File: src/rtl/booth_product_accumulator.sv
`default_nettype none
// ============================================================================
// Module      : booth_product_accumulator
// Description : Sums frames of COUNT signed products from a Booth multiplier
//               into a wide accumulator, using valid/ready handshakes on the
//               input and output. Each completed frame sum is held until the
//               sink accepts it. A sticky flag records signed overflow.
//               Optional macro BOOTH_ACC_SAT_EN: saturate on overflow
//               instead of wrapping.
// Revision    : 1.0 - initial release
// ============================================================================
module booth_product_accumulator #(
    parameter int WIDTH = 9,
    parameter int COUNT = 4,
    parameter int ACC_W = 20,
    localparam int CNT_W = $clog2(COUNT + 1)
) (
    input  logic                 clk,
    input  logic                 rst,
    input  logic [2*WIDTH-1:0]   prod_i,
    input  logic                 prod_valid_i,
    output logic                 prod_ready_o,
    input  logic                 clear_i,
    output logic [ACC_W-1:0]     acc_o,
    output logic                 acc_valid_o,
    input  logic                 acc_ready_i,
    output logic [CNT_W-1:0]     cnt_o,
    output logic                 ovf_o
);

    localparam int               c_prod_w   = 2 * WIDTH;
    localparam logic [0:0]       c_st_acc   = 1'b0;
    localparam logic [0:0]       c_st_done  = 1'b1;
    localparam logic [CNT_W-1:0] c_last_cnt = CNT_W'(COUNT - 1);

    // The accumulator must be able to hold at least one full product.
    generate
        if (ACC_W < c_prod_w) begin : g_acc_w_check
            $error("booth_product_accumulator: ACC_W must be >= 2*WIDTH");
        end
        if (COUNT < 1) begin : g_count_check
            $error("booth_product_accumulator: COUNT must be >= 1");
        end
    endgenerate

    logic [0:0]       r_state;
    logic [ACC_W-1:0] r_acc;
    logic [CNT_W-1:0] r_cnt;
    logic             r_acc_valid;
    logic             r_ovf;

    logic [ACC_W-1:0] w_prod_ext;
    logic [ACC_W-1:0] w_sum;
    logic [ACC_W-1:0] w_acc_next;
    logic             w_ovf;
    logic             w_in_xfer;

    // Sign-extend the product to accumulator width; no extension needed
    // when the widths already match.
    generate
        if (ACC_W > c_prod_w) begin : g_sext
            assign w_prod_ext = {{(ACC_W - c_prod_w){prod_i[c_prod_w-1]}}, prod_i};
        end else begin : g_nosext
            assign w_prod_ext = prod_i;
        end
    endgenerate

    assign w_sum = r_acc + w_prod_ext;

    // Signed overflow: both addends share a sign and the sum's sign differs.
    assign w_ovf = (r_acc[ACC_W-1] == w_prod_ext[ACC_W-1]) &&
                   (w_sum[ACC_W-1] != r_acc[ACC_W-1]);

`ifdef BOOTH_ACC_SAT_EN
    // Clamp toward the extreme matching the operands' common sign.
    assign w_acc_next = !w_ovf         ? w_sum :
                        r_acc[ACC_W-1] ? {1'b1, {(ACC_W-1){1'b0}}} :
                                         {1'b0, {(ACC_W-1){1'b1}}};
`else
    // Plain two's-complement wrap.
    assign w_acc_next = w_sum;
`endif

    // Products are only taken while a frame is open and no clear is pending.
    assign prod_ready_o = (r_state == c_st_acc) && !clear_i;
    assign w_in_xfer    = prod_valid_i && prod_ready_o;

    // Frame control: accumulate in ACC, hold result in DONE until accepted.
    always_ff @(posedge clk) begin
        if (rst || clear_i) begin
            r_state     <= c_st_acc;
            r_acc       <= '0;
            r_cnt       <= '0;
            r_acc_valid <= 1'b0;
            r_ovf       <= 1'b0;
        end else begin
            case (r_state)
                c_st_acc: begin
                    if (w_in_xfer) begin
                        r_acc <= w_acc_next;
                        r_cnt <= r_cnt + CNT_W'(1);
                        r_ovf <= r_ovf | w_ovf;
                        if (r_cnt == c_last_cnt) begin
                            r_state     <= c_st_done;
                            r_acc_valid <= 1'b1;
                        end
                    end
                end
                c_st_done: begin
                    if (r_acc_valid && acc_ready_i) begin
                        r_state     <= c_st_acc;
                        r_acc       <= '0;
                        r_cnt       <= '0;
                        r_acc_valid <= 1'b0;
                        r_ovf       <= 1'b0;
                    end
                end
                default: begin
                    r_state <= c_st_acc;
                end
            endcase
        end
    end

    assign acc_o       = r_acc;
    assign acc_valid_o = r_acc_valid;
    assign cnt_o       = r_cnt;
    assign ovf_o       = r_ovf;

endmodule
`default_nettype wire
File: config.mk
export PLATFORM = ihp-sg13g2
export DESIGN_NAME = booth_product_accumulator
export DESIGN_NICKNAME = d
export VERILOG_FILES = /design/src/rtl/booth_product_accumulator.sv
export SDC_FILE = /design/constraint.sdc
export NUM_CORES = 1
export LEC_CHECK = 0
export BUFFER_PORTS_ARGS = -buffer_cell sg13g2_buf_2
export CAP_MARGIN = 15
export CORE_ASPECT_RATIO = 0.6
export CORE_MARGIN = 17
export CORE_UTILIZATION = 51
export CTS_BUF_LIST = sg13g2_buf_4
export CTS_CLUSTER_SIZE = 7
export DETAILED_ROUTE_END_ITERATION = 16
export GPL_TIMING_DRIVEN = 0
export PLACE_DENSITY = 0.72
export SLEW_MARGIN = 20
export SYNTH_ARGS = -nofsm -noshare
export SYNTH_HDL_FRONTEND = slang
export SYNTH_SLANG_ARGS = --single-unit
File: constraint.sdc
create_clock -name clk -period 2.2 [get_ports clk]
set_clock_uncertainty 0.2 [all_clocks]
set_input_delay 0.11 -clock clk [delete_from_list [all_inputs] [get_ports clk]]
set_output_delay 0.11 -clock clk [all_outputs]
set_load 0.03 [all_outputs]
==> results of run 1 <==
cells by family after synthesis:
kind of cell | after synthesis | share of synthesized area [%]
flops | 26 | 30.9
compound gates | 103 | 25.2
simple gates | 143 | 30.0
mux | 5 | 2.20
buf+inv | 31 | 5.86
xor+xnor | 16 | 5.64
other cells | 1 | 0.176
metrics by stage:
| step | cells | instance area, sq um | hold WS (ns) | worst slack (ns) | total power [mW] |
|---|---|---|---|---|---|
| CTS | 424 | 4980 | 0.00106 | 0.00594 | 1.16 |
| detailed placement | 411 | 4830 | 0.114 | -0.0620 | 0.963 |
| finish | 432 | 5060 | 0.00251 | 0.111 | 1.16 |
| global route | 432 | 5060 | 0.000967 | -0.0418 | 1.22 |
| floorplan | 350 | 4300 | 0.0239 | 0.174 | 0.874 |
| global placement | 398 | 4740 | 0.114 | -0.0429 | 0.954 |
cell type report:
type | instances | area [sq um]
inverter | 16 | 87.1
fill | 407 | 2370
timing repair buffer | 75 | 668
clock inverter | 2 | 10.9
clock buffer | 5 | 72.6
sequential | 26 | 1280
tie | 26 | 189
buffer | 15 | 154
multi-input combinational | 267 | 2600
report_power, final:
part	total [mW]	internal, mW	switching [mW]
Clock	0.192	0.0870	0.105
Combinational	0.265	0.106	0.159
Sequential	0.705	0.678	0.0274
Total	1.16	0.871	0.292
synthesized netlist by cell type, types with 3 or more instances:
| master | instances | share of area (%) |
|---|---|---|
| nor3_1 | 17 | 3.7 |
| a21o_1 | 11 | 3.4 |
| nor2_1 | 36 | 6.3 |
| buf_4 | 4 | 1.4 |
| dfrbpq_1 | 26 | 31 |
| nand3_1 | 15 | 3.3 |
| and3_1 | 4 | 1.2 |
| nand2_1 | 38 | 6.7 |
| nor2b_1 | 3 | 0.66 |
| a21oi_1 | 31 | 6.8 |
| or3_1 | 5 | 1.5 |
| xor2_1 | 6 | 2.1 |
| inv_1 | 16 | 2.1 |
| xnor2_1 | 10 | 3.5 |
| a221oi_1 | 6 | 2.1 |
| mux2_1 | 5 | 2.2 |
| nand4_1 | 4 | 1.1 |
| o21ai_1 | 39 | 8.6 |
| a22oi_1 | 15 | 4.0 |
| buf_1 | 10 | 1.8 |
| and2_1 | 8 | 1.8 |
sequential cells by signal, indices dropped and copies added, names as in the netlist:
register / cells
ovf_o: 1
cnt_o: 3
r_state: 1
acc_o: 20
acc_valid_o: 1
layer usage:
| metal | up-vias | part of all wire, % |
|---|---|---|
| Metal2 | 1126 | 49 |
| Metal1 | 1356 | - |
| Metal3 | 43 | 50 |
| Metal5 | - | 0 |
| Metal4 | 0 | 1.7 |
timing repair:
action,in CTS,in global routing
gates resized for setup,0,7
setup buffers,4,8
endpoints found under the setup margin,2,5
pin swaps,3,9
hold buffers,2,0
endpoints found under the hold margin,3,0
final timing paths:
kind | depth (start not counted) | end | start
worst max register to register | 12 | acc_o[18] | acc_o[1]
worst max-delay path | 12 | acc_o[18] | acc_o[1]
worst min-delay path | 3 | acc_o[7] | rst
worst min register to register | 2 | ovf_o | ovf_o
critical path, delay by kind of cell, from the launching register on:
| family | cells | cell delay (ns) |
|---|---|---|
| buf+inv | 2 | 0.24 |
| mux | 1 | 0.17 |
| flops | 1 | 0.21 |
| simple gates | 2 | 0.30 |
| compound gates | 7 | 0.84 |
==> metrics.yaml, run 1 <==
cts:
  h-tree-depth: 2
  cts_root_buf: "buf_4"
  cts_tree: "built"
  cts_made_buffers: 5
  cts.sinks: 26
  clk_pin_slew_worst_paths_ns: 0.05
  clk_latency_ns: 0.19
  clockBufferDepth: 2
final_layout:
  final_cell_mix: "buf_2 (49), o21ai_1 (39), nand2_1 (38), nor2_1 (36), buf_1 (33)"
  utilization_pct: 68.1
  area_delta_synth_final_pct: 22.9
  antenna_cells: 0
  layout_commonest_cell: "buf_2"
  drive_gt1_share_pct: 16.2
  num-nets-final: 455
synth:
  synth_cells: 325
  synth_seq_cells: 26
  ys.flop_type: "dfrbpq_1"
  yosysWarnings: 1
  syn_area_sq_um: 4120
  synth-seq-area-share_pct: 30.9
  postSynthAreaPerCell_sq_um: 12.7
  ys_types: 32
flow_run:
  cap_violations: 0
worst_setup_path:
  critPathArrivalTime_ns: 1.96
  critPathMaxFanout: 5
  critical_path.max_stage_delay_ns: 0.21
  required_ns: 2.07
  slowest_stage: "dfrbpq_2"
  timing_worst_setup_path_type: "flip-flop to flip-flop"
  cp-end-kind: "flip-flop"
  start_kind: "flip-flop"
  ff2ff_setup_slack_ns: 0.11
  crit_chain: "a22oi_1 -> o21ai_1 -> nand3_1 -> a21oi_2 -> a221oi_1 -> buf_2 -> a21o_1 -> a22oi_1 -> buf_4 -> mux2_1 -> o21ai_1 -> nor2b_2"
sta:
  tightest_slew_ns: 0.365
  setup_viol: 0
  hold_viol: 0
  period_needed_ns: 2.09
  setup_tns_ns: 0
  fmaxAchievable_mhz: 479
  slew_viol_final: 0
  drv_fanout: 0
  relSlewSlack_pct: 85.4
  period_share_pct: 94.9
grt:
  grt_pass1_vias: 2469
  grt_use_metal3_pct: 15.1
  grt_pass1_wl_um: 14700
  grt_overflow_total: 0
  use_metal2_pct: 17.4
  grt_usage_pct: 8.08
  antenna_found_initial: 0
  grt-busiest-layer: "Metal2"
  grtUsagemetal4_pct: 0
  grt_max_degree: 9
route:
  post_drt_via_cell_ratio: 5.84
  wl_per_cell_um: 21.9
  wl_metal4_um: 160
  drc_errors: 0
  wirelength_um: 9460
  drtAntennaViolNets: 0
  firstDrtPassIters: 4
  drt-initial-drc-count: 102
  vias: 2525
  wl_metal2_um: 4610
  wl_metal3_um: 4690
worst_hold_path:
  hold_path.class: "input port to flip-flop"
floorplan:
  die_w_um: 150
  core.rowCount: 17
  taps: 0
  dieArea_sq_um: 15500
  ios: 49
  initial_core_util_pct: 55.4
  core_sq_um: 7430
  die_h_um: 104
place:
  place_hpwl_um: 7530
  place.gp.congestion: 0.517
  port_buffers: 48
power_and_ir_drop:
  p_per_area_nw_per_um2: 230
  p_leak_nw: 168
  peakVddDrop_uv: 3050
outcome:
  status: "complete, no violations"
Power figures use the tool's default switching activity.
==> run 2: changes to the inputs <==
CORE_UTILIZATION = 45   (was 51)
PLACE_DENSITY = 0.65   (was 0.72)
==> metrics.yaml, run 2 (synthesized netlist as in run 1, its figures left out) <==
route:
  post_drt_via_cell_ratio: 5.94  # +1.7%
  drt-initial-drc-count: 100  # -2.0%
  wirelength_um: 9890  # +4.5%
  wl_per_cell_um: 22.8  # +4.3%
  drtAntennaViolNets: 0  # unchanged
  firstDrtPassIters: 4  # unchanged
  vias: 2573  # +1.9%
  drc_errors: 0  # unchanged
cts:
  h-tree-depth: 2  # unchanged
  cts.sinks: 26  # unchanged
  cts_tree: "built"
  clk_latency_ns: 0.21  # +0.02 ns
  clockBufferDepth: 2  # unchanged
  cts_made_buffers: 5  # unchanged
  cts_root_buf: "buf_4"
  clk_pin_slew_worst_paths_ns: 0.06  # about the same
power_and_ir_drop:
  p_int_mw: 0.868  # -0.28%
  p_leak_nw: 254  # +51%
  pwr-share-seq_pct: 60.1  # -0.6 points
  p_per_area_nw_per_um2: 231  # +0.57%
  swShare_pct: 25.9  # +0.84 points
  power_switching_mw: 0.304  # +4.2%
  combPwrFrac_pct: 22.3  # -0.5 points
  peakVddDrop_uv: 3140  # +2.9%
  p_clk_share_pct: 17.6  # +1.1 points
final_layout:
  antenna_cells: 0  # unchanged
  fillers: 520  # +28%
  fin_cells: 433  # +0.23%
  num-nets-final: 456  # +0.22%
  largest_reg_flops: 20  # unchanged
  area_delta_synth_final_pct: 23.2
  drive_gt1_share_pct: 15.7  # -0.50 points
  final_cell_mix: "buf_2 (47), o21ai_1 (39), nand2_1 (37), nor2_1 (36), buf_1 (34)"
  layout_commonest_cell: "buf_2"
sta:
  slew_viol_final: 0  # unchanged
  relSlewSlack_pct: 85.2  # -0.21 points
  hold_viol: 0  # unchanged
  fmaxAchievable_mhz: 486  # +1.4%
  period_needed_ns: 2.06  # -0.0294 ns
  setup_viol: 0  # unchanged
  drv_fanout: 0  # unchanged
  rsz0062_at_grt: "false"
  tightest_slew_ns: 0.370  # +0.00521 ns
  hold_slack_ns: 0.0117  # +0.00917 ns
  period_share_pct: 93.6  # -1.3 points
place:
  place_hpwl_um: 7780  # +3.4%
  place_inst: 411  # unchanged
  port_buffers: 48  # unchanged
  place.gp.congestion: 0.502  # -2.8%
floorplan:
  taps: 0  # unchanged
  core_sq_um: 8830  # +19%
  dieArea_sq_um: 17000  # +9.6%
  ios: 49  # unchanged
  core.rowCount: 19  # +2
  die_w_um: 158  # +5.0%
  die_h_um: 108  # +4.3%
  initial_core_util_pct: 46.7  # -8.7 points
worst_setup_path:
  r2r-end: "acc_o[18]"
  ff2ff_setup_slack_ns: 0.14  # +0.03 ns
  rr_startpoint: "acc_o[10]"
  critPathArrivalTime_ns: 1.94  # -0.02 ns
  critPathMaxFanout: 8  # +3
  timing_worst_setup_path_type: "flip-flop to flip-flop"
  r2r_cells: 11  # -1
  required_ns: 2.08  # about the same
  cp-end-kind: "flip-flop"
  start_kind: "flip-flop"
grt:
  grt_pass1_wl_um: 15600  # +6.6%
  grt_max_degree: 9  # unchanged
  grt_usage_pct: 7.78  # -0.30 points
  antenna_found_initial: 0  # unchanged
  grt_pass1_vias: 2568  # +4.0%
  grt_overflow_total: 0  # unchanged
worst_hold_path:
  hold_path.class: "input port to flip-flop"
  hp-start: "clear_i"
  min_to: "acc_o[7]"
  hold_depth: 3  # unchanged
outcome:
  status: "complete, no violations"
flow_run:
  cap_violations: 0  # unchanged
[run 2: repair_timing]
action,in CTS,in global routing
cloned,0,0
setup buffers,3,9
hold endpoints to repair,5,0
pin swaps,3,8
hold buffers,4,0
setup endpoints to repair,3,8
resized for setup,0,7
[run 2: layout make-up]
type	count	area (sq um)	share of cell area, %
Clock buffer	5	72.6	1.43
Clock inverter	2	10.9	0.215
Timing Repair Buffer	76	679	13.4
Inverter	16	87.1	1.72
Buffer	15	154	3.04
Multi-Input combinational cell	267	2610	51.3
Tie cell	26	189	3.72
Sequential cell	26	1280	25.2
[run 2: worst max-delay path, cell delays in order (launching register included)]
cell	delay (ns)
dfrbpq_1	0.25
nor2_2	0.13
o21ai_1	0.10
nor4_2	0.18
a221oi_1	0.15
a221oi_1	0.26
a21o_1	0.17
a22oi_1	0.06
buf_4	0.10
mux2_1	0.14
o21ai_1	0.09
nor2b_1	0.11
[run 2: power groups by stage]
stage	logic (mW)	clock network, mW	registers (mW)
after floorplan	0.140	0	0.734
after global placement	0.241	0	0.713
after detailed placement	0.250	0	0.715
after CTS	0.257	0.209	0.705
after global routing	0.287	0.232	0.708
final	0.262	0.206	0.705
[run 2: per-stage QoR]
stage          area (sq um)  utilization, %  setup slack (ns)  TNS [ns]  power (mW)
3_5_place_dp           4830            54.7           -0.0652    -0.119       0.966
4_1_cts                5000            56.7            0.0174         0        1.17
6_report               5070            57.5             0.141         0        1.17
2_1_floorplan          4300               -             0.174         0       0.874
3_3_place_gp           4740            53.7           -0.0475   -0.0872       0.955
5_1_grt                5070            57.5            0.0184         0        1.23
[run 2: worst max path at each step]
stage | from | endpoint | slack, ns | depth (start not counted)
floorplan | acc_o[1] | acc_o[19] | 0.17 | 11
CTS | prod_i[0] | acc_o[18] | 0.02 | 13
global placement | acc_o[1] | acc_o[18] | -0.05 | 11
detailed placement | acc_o[1] | acc_o[18] | -0.07 | 11
global route | acc_o[10] | acc_o[18] | 0.02 | 11
finish | acc_o[10] | acc_o[18] | 0.14 | 11
[run 2: layer usage]
| layer | vias up | global-route usage (%) | wire [um] |
|---|---|---|---|
| Metal3 | 43 | 14.9 | 5040 |
| Metal5 | - | 0 | 0 |
| Metal2 | 1167 | 16.3 | 4660 |
| Metal4 | 0 | 0 | 181 |
| Metal1 | 1363 | - | - |
==> run 3: changes to the inputs <==
CORE_UTILIZATION = 58   (was 45)
PLACE_DENSITY = 0.81   (was 0.65)
==> metrics.yaml, run 3 (synthesized netlist as in run 1, its figures left out) <==
cts:
  cts.sinks: 26  # unchanged
  h-tree-depth: 2  # unchanged
  cts_tree: "built"
  clockBufferDepth: 2  # unchanged
  clk_pin_slew_worst_paths_ns: 0.05  # about the same
  cts_made_buffers: 5  # unchanged
  clk_latency_ns: 0.20  # about the same
  cts_root_buf: "buf_4"
place:
  place_hpwl_um: 7590  # -2.5%
  place_inst: 411  # unchanged
  port_buffers: 48  # unchanged
  place.gp.congestion: 0.505  # +0.58%
flow_run:
  cap_violations: 0  # unchanged
grt:
  grt_max_degree: 9  # unchanged
  antenna_found_initial: 0  # unchanged
  grt_pass1_vias: 2560  # -0.31%
  grt_overflow_total: 0  # unchanged
  grt_usage_pct: 9.52  # +1.7 points
  grt_pass1_wl_um: 15500  # -0.60%
worst_setup_path:
  rr_startpoint: "acc_o[1]"
  timing_worst_setup_path_type: "flip-flop to flip-flop"
  start_kind: "flip-flop"
  ff2ff_setup_slack_ns: 0.10  # -0.04 ns
  required_ns: 2.08  # about the same
  r2r_cells: 16  # +5
  cp-end-kind: "flip-flop"
  critPathArrivalTime_ns: 1.98  # +0.04 ns
  critPathMaxFanout: 6  # -2
  r2r-end: "acc_o[6]"
worst_hold_path:
  min_to: "acc_o[13]"
  hp-start: "prod_i[13]"
  hold_path.class: "input port to flip-flop"
  hold_depth: 4  # +1
route:
  post_drt_via_cell_ratio: 6.05  # +1.8%
  drtAntennaViolNets: 0  # unchanged
  wl_metal3_um: 4870  # -3.4%
  vias: 2662  # +3.5%
  firstDrtPassIters: 4  # unchanged
  wl_per_cell_um: 23.0  # +0.68%
  drt-initial-drc-count: 232  # +130%
  wl_metal2_um: 4790  # +2.8%
  drc_errors: 0  # unchanged
  wl_metal4_um: 441  # +140%
  wirelength_um: 10100  # +2.3%
sta:
  relSlewSlack_pct: 85.5  # +0.30 points
  tightest_slew_ns: 0.363  # -0.00746 ns
  period_share_pct: 95.4  # +1.8 points
  fmaxAchievable_mhz: 477  # -1.9%
  slew_viol_final: 0  # unchanged
  hold_viol: 0  # unchanged
  drv_fanout: 0  # unchanged
  period_needed_ns: 2.10  # +0.0389 ns
  hold_slack_ns: 0.0125  # +0.000772 ns
  setup_viol: 0  # unchanged
final_layout:
  fin_cells: 440  # +1.6%
  largest_reg_flops: 20  # unchanged
  area_delta_synth_final_pct: 24.3
  final_cell_mix: "buf_2 (48), buf_1 (40), o21ai_1 (39), nand2_1 (38), nor2_1 (36)"
  drive_gt1_share_pct: 15.2  # -0.48 points
  num-nets-final: 463  # +1.5%
  layout_commonest_cell: "buf_2"
  utilization_pct: 78.0  # +21 points
  antenna_cells: 0  # unchanged
power_and_ir_drop:
  p_leak_nw: 114  # -55%
  power_mw: 1.18  # +1.0%
  peakVddDrop_uv: 2850  # -9.3%
  p_per_area_nw_per_um2: 231  # +0.17%
floorplan:
  dieArea_sq_um: 14200  # -17%
  core.rowCount: 16  # -3
  die_w_um: 143  # -9.3%
  taps: 0  # unchanged
  ios: 49  # unchanged
  core_sq_um: 6560  # -26%
  die_h_um: 99.3  # -8.2%
  initial_core_util_pct: 62.8  # +16 points
outcome:
  status: "complete, no violations"
[run 3: cell count changes in the layout (fill, tap and decap cells not counted), sizes merged]
cell  before  now
buf       92   99
[run 3: per-layer routing]
metal   vias to the layer above  global-route usage, %  part of all wire, %
Metal5                        -                      0                0.099
Metal1                     1371                      -                    -
Metal4                        4                      0                  4.4
Metal3                       94                   16.5                   48
Metal2                     1193                   22.3                   47
[run 3: worst max path at each step]
stage	slack, ns	to	depth (start not counted)	from
floorplan	0.17	acc_o[19]	11	acc_o[1]
global placement	0.02	acc_o[18]	11	acc_o[1]
detailed placement	-0.05	acc_o[18]	11	acc_o[1]
CTS	0.01	acc_o[8]	13	prod_i[0]
global route	-0.07	acc_o[17]	13	acc_o[1]
finish	0.10	acc_o[6]	16	acc_o[1]
[run 3: worst max-delay path, cell delays in order (launching register included)]
cell      delay (ns)
dfrbpq_2        0.22
a22oi_1         0.12
o21ai_1         0.18
buf_1           0.15
a221oi_1        0.11
o21ai_1         0.18
buf_1           0.12
buf_1           0.07
buf_1           0.06
buf_1           0.07
buf_1           0.07
buf_1           0.07
nand3_1         0.07
nand2_1         0.06
a21o_1          0.11
a21oi_1         0.06
nor2_1          0.06
[run 3: power by group]
part	total, mW	internal [mW]	switching [mW]
logic	0.272	0.106	0.166
registers	0.708	0.677	0.0316
clock network	0.204	0.0872	0.117
[run 3: metrics by stage]
step                area [sq um]  TNS [ns]  setup slack (ns)
floorplan                   4300         0             0.174
global placement            4740         0            0.0195
detailed placement          4830   -0.0804           -0.0460
CTS                         5000         0           0.00991
global route                5120    -0.256           -0.0725
finish                      5120         0             0.102
[run 3: layout make-up]
type / instances / area [sq um]
sequential: 26 / 1280
timing repair buffer: 83 / 731
buffer: 15 / 154
tie: 26 / 189
clock buffer: 5 / 72.6
inverter: 16 / 87.1
clock inverter: 2 / 10.9
multi-input combinational: 267 / 2600
fill: 316 / 1440
[run 3: repair_timing]
item,4_1_cts,5_1_grt
setup buffers,3,16
pin swaps,3,11
gates resized for setup,0,5
hold buffers,4,0
setup endpoints to repair,2,6
endpoints found under the hold margin,4,0
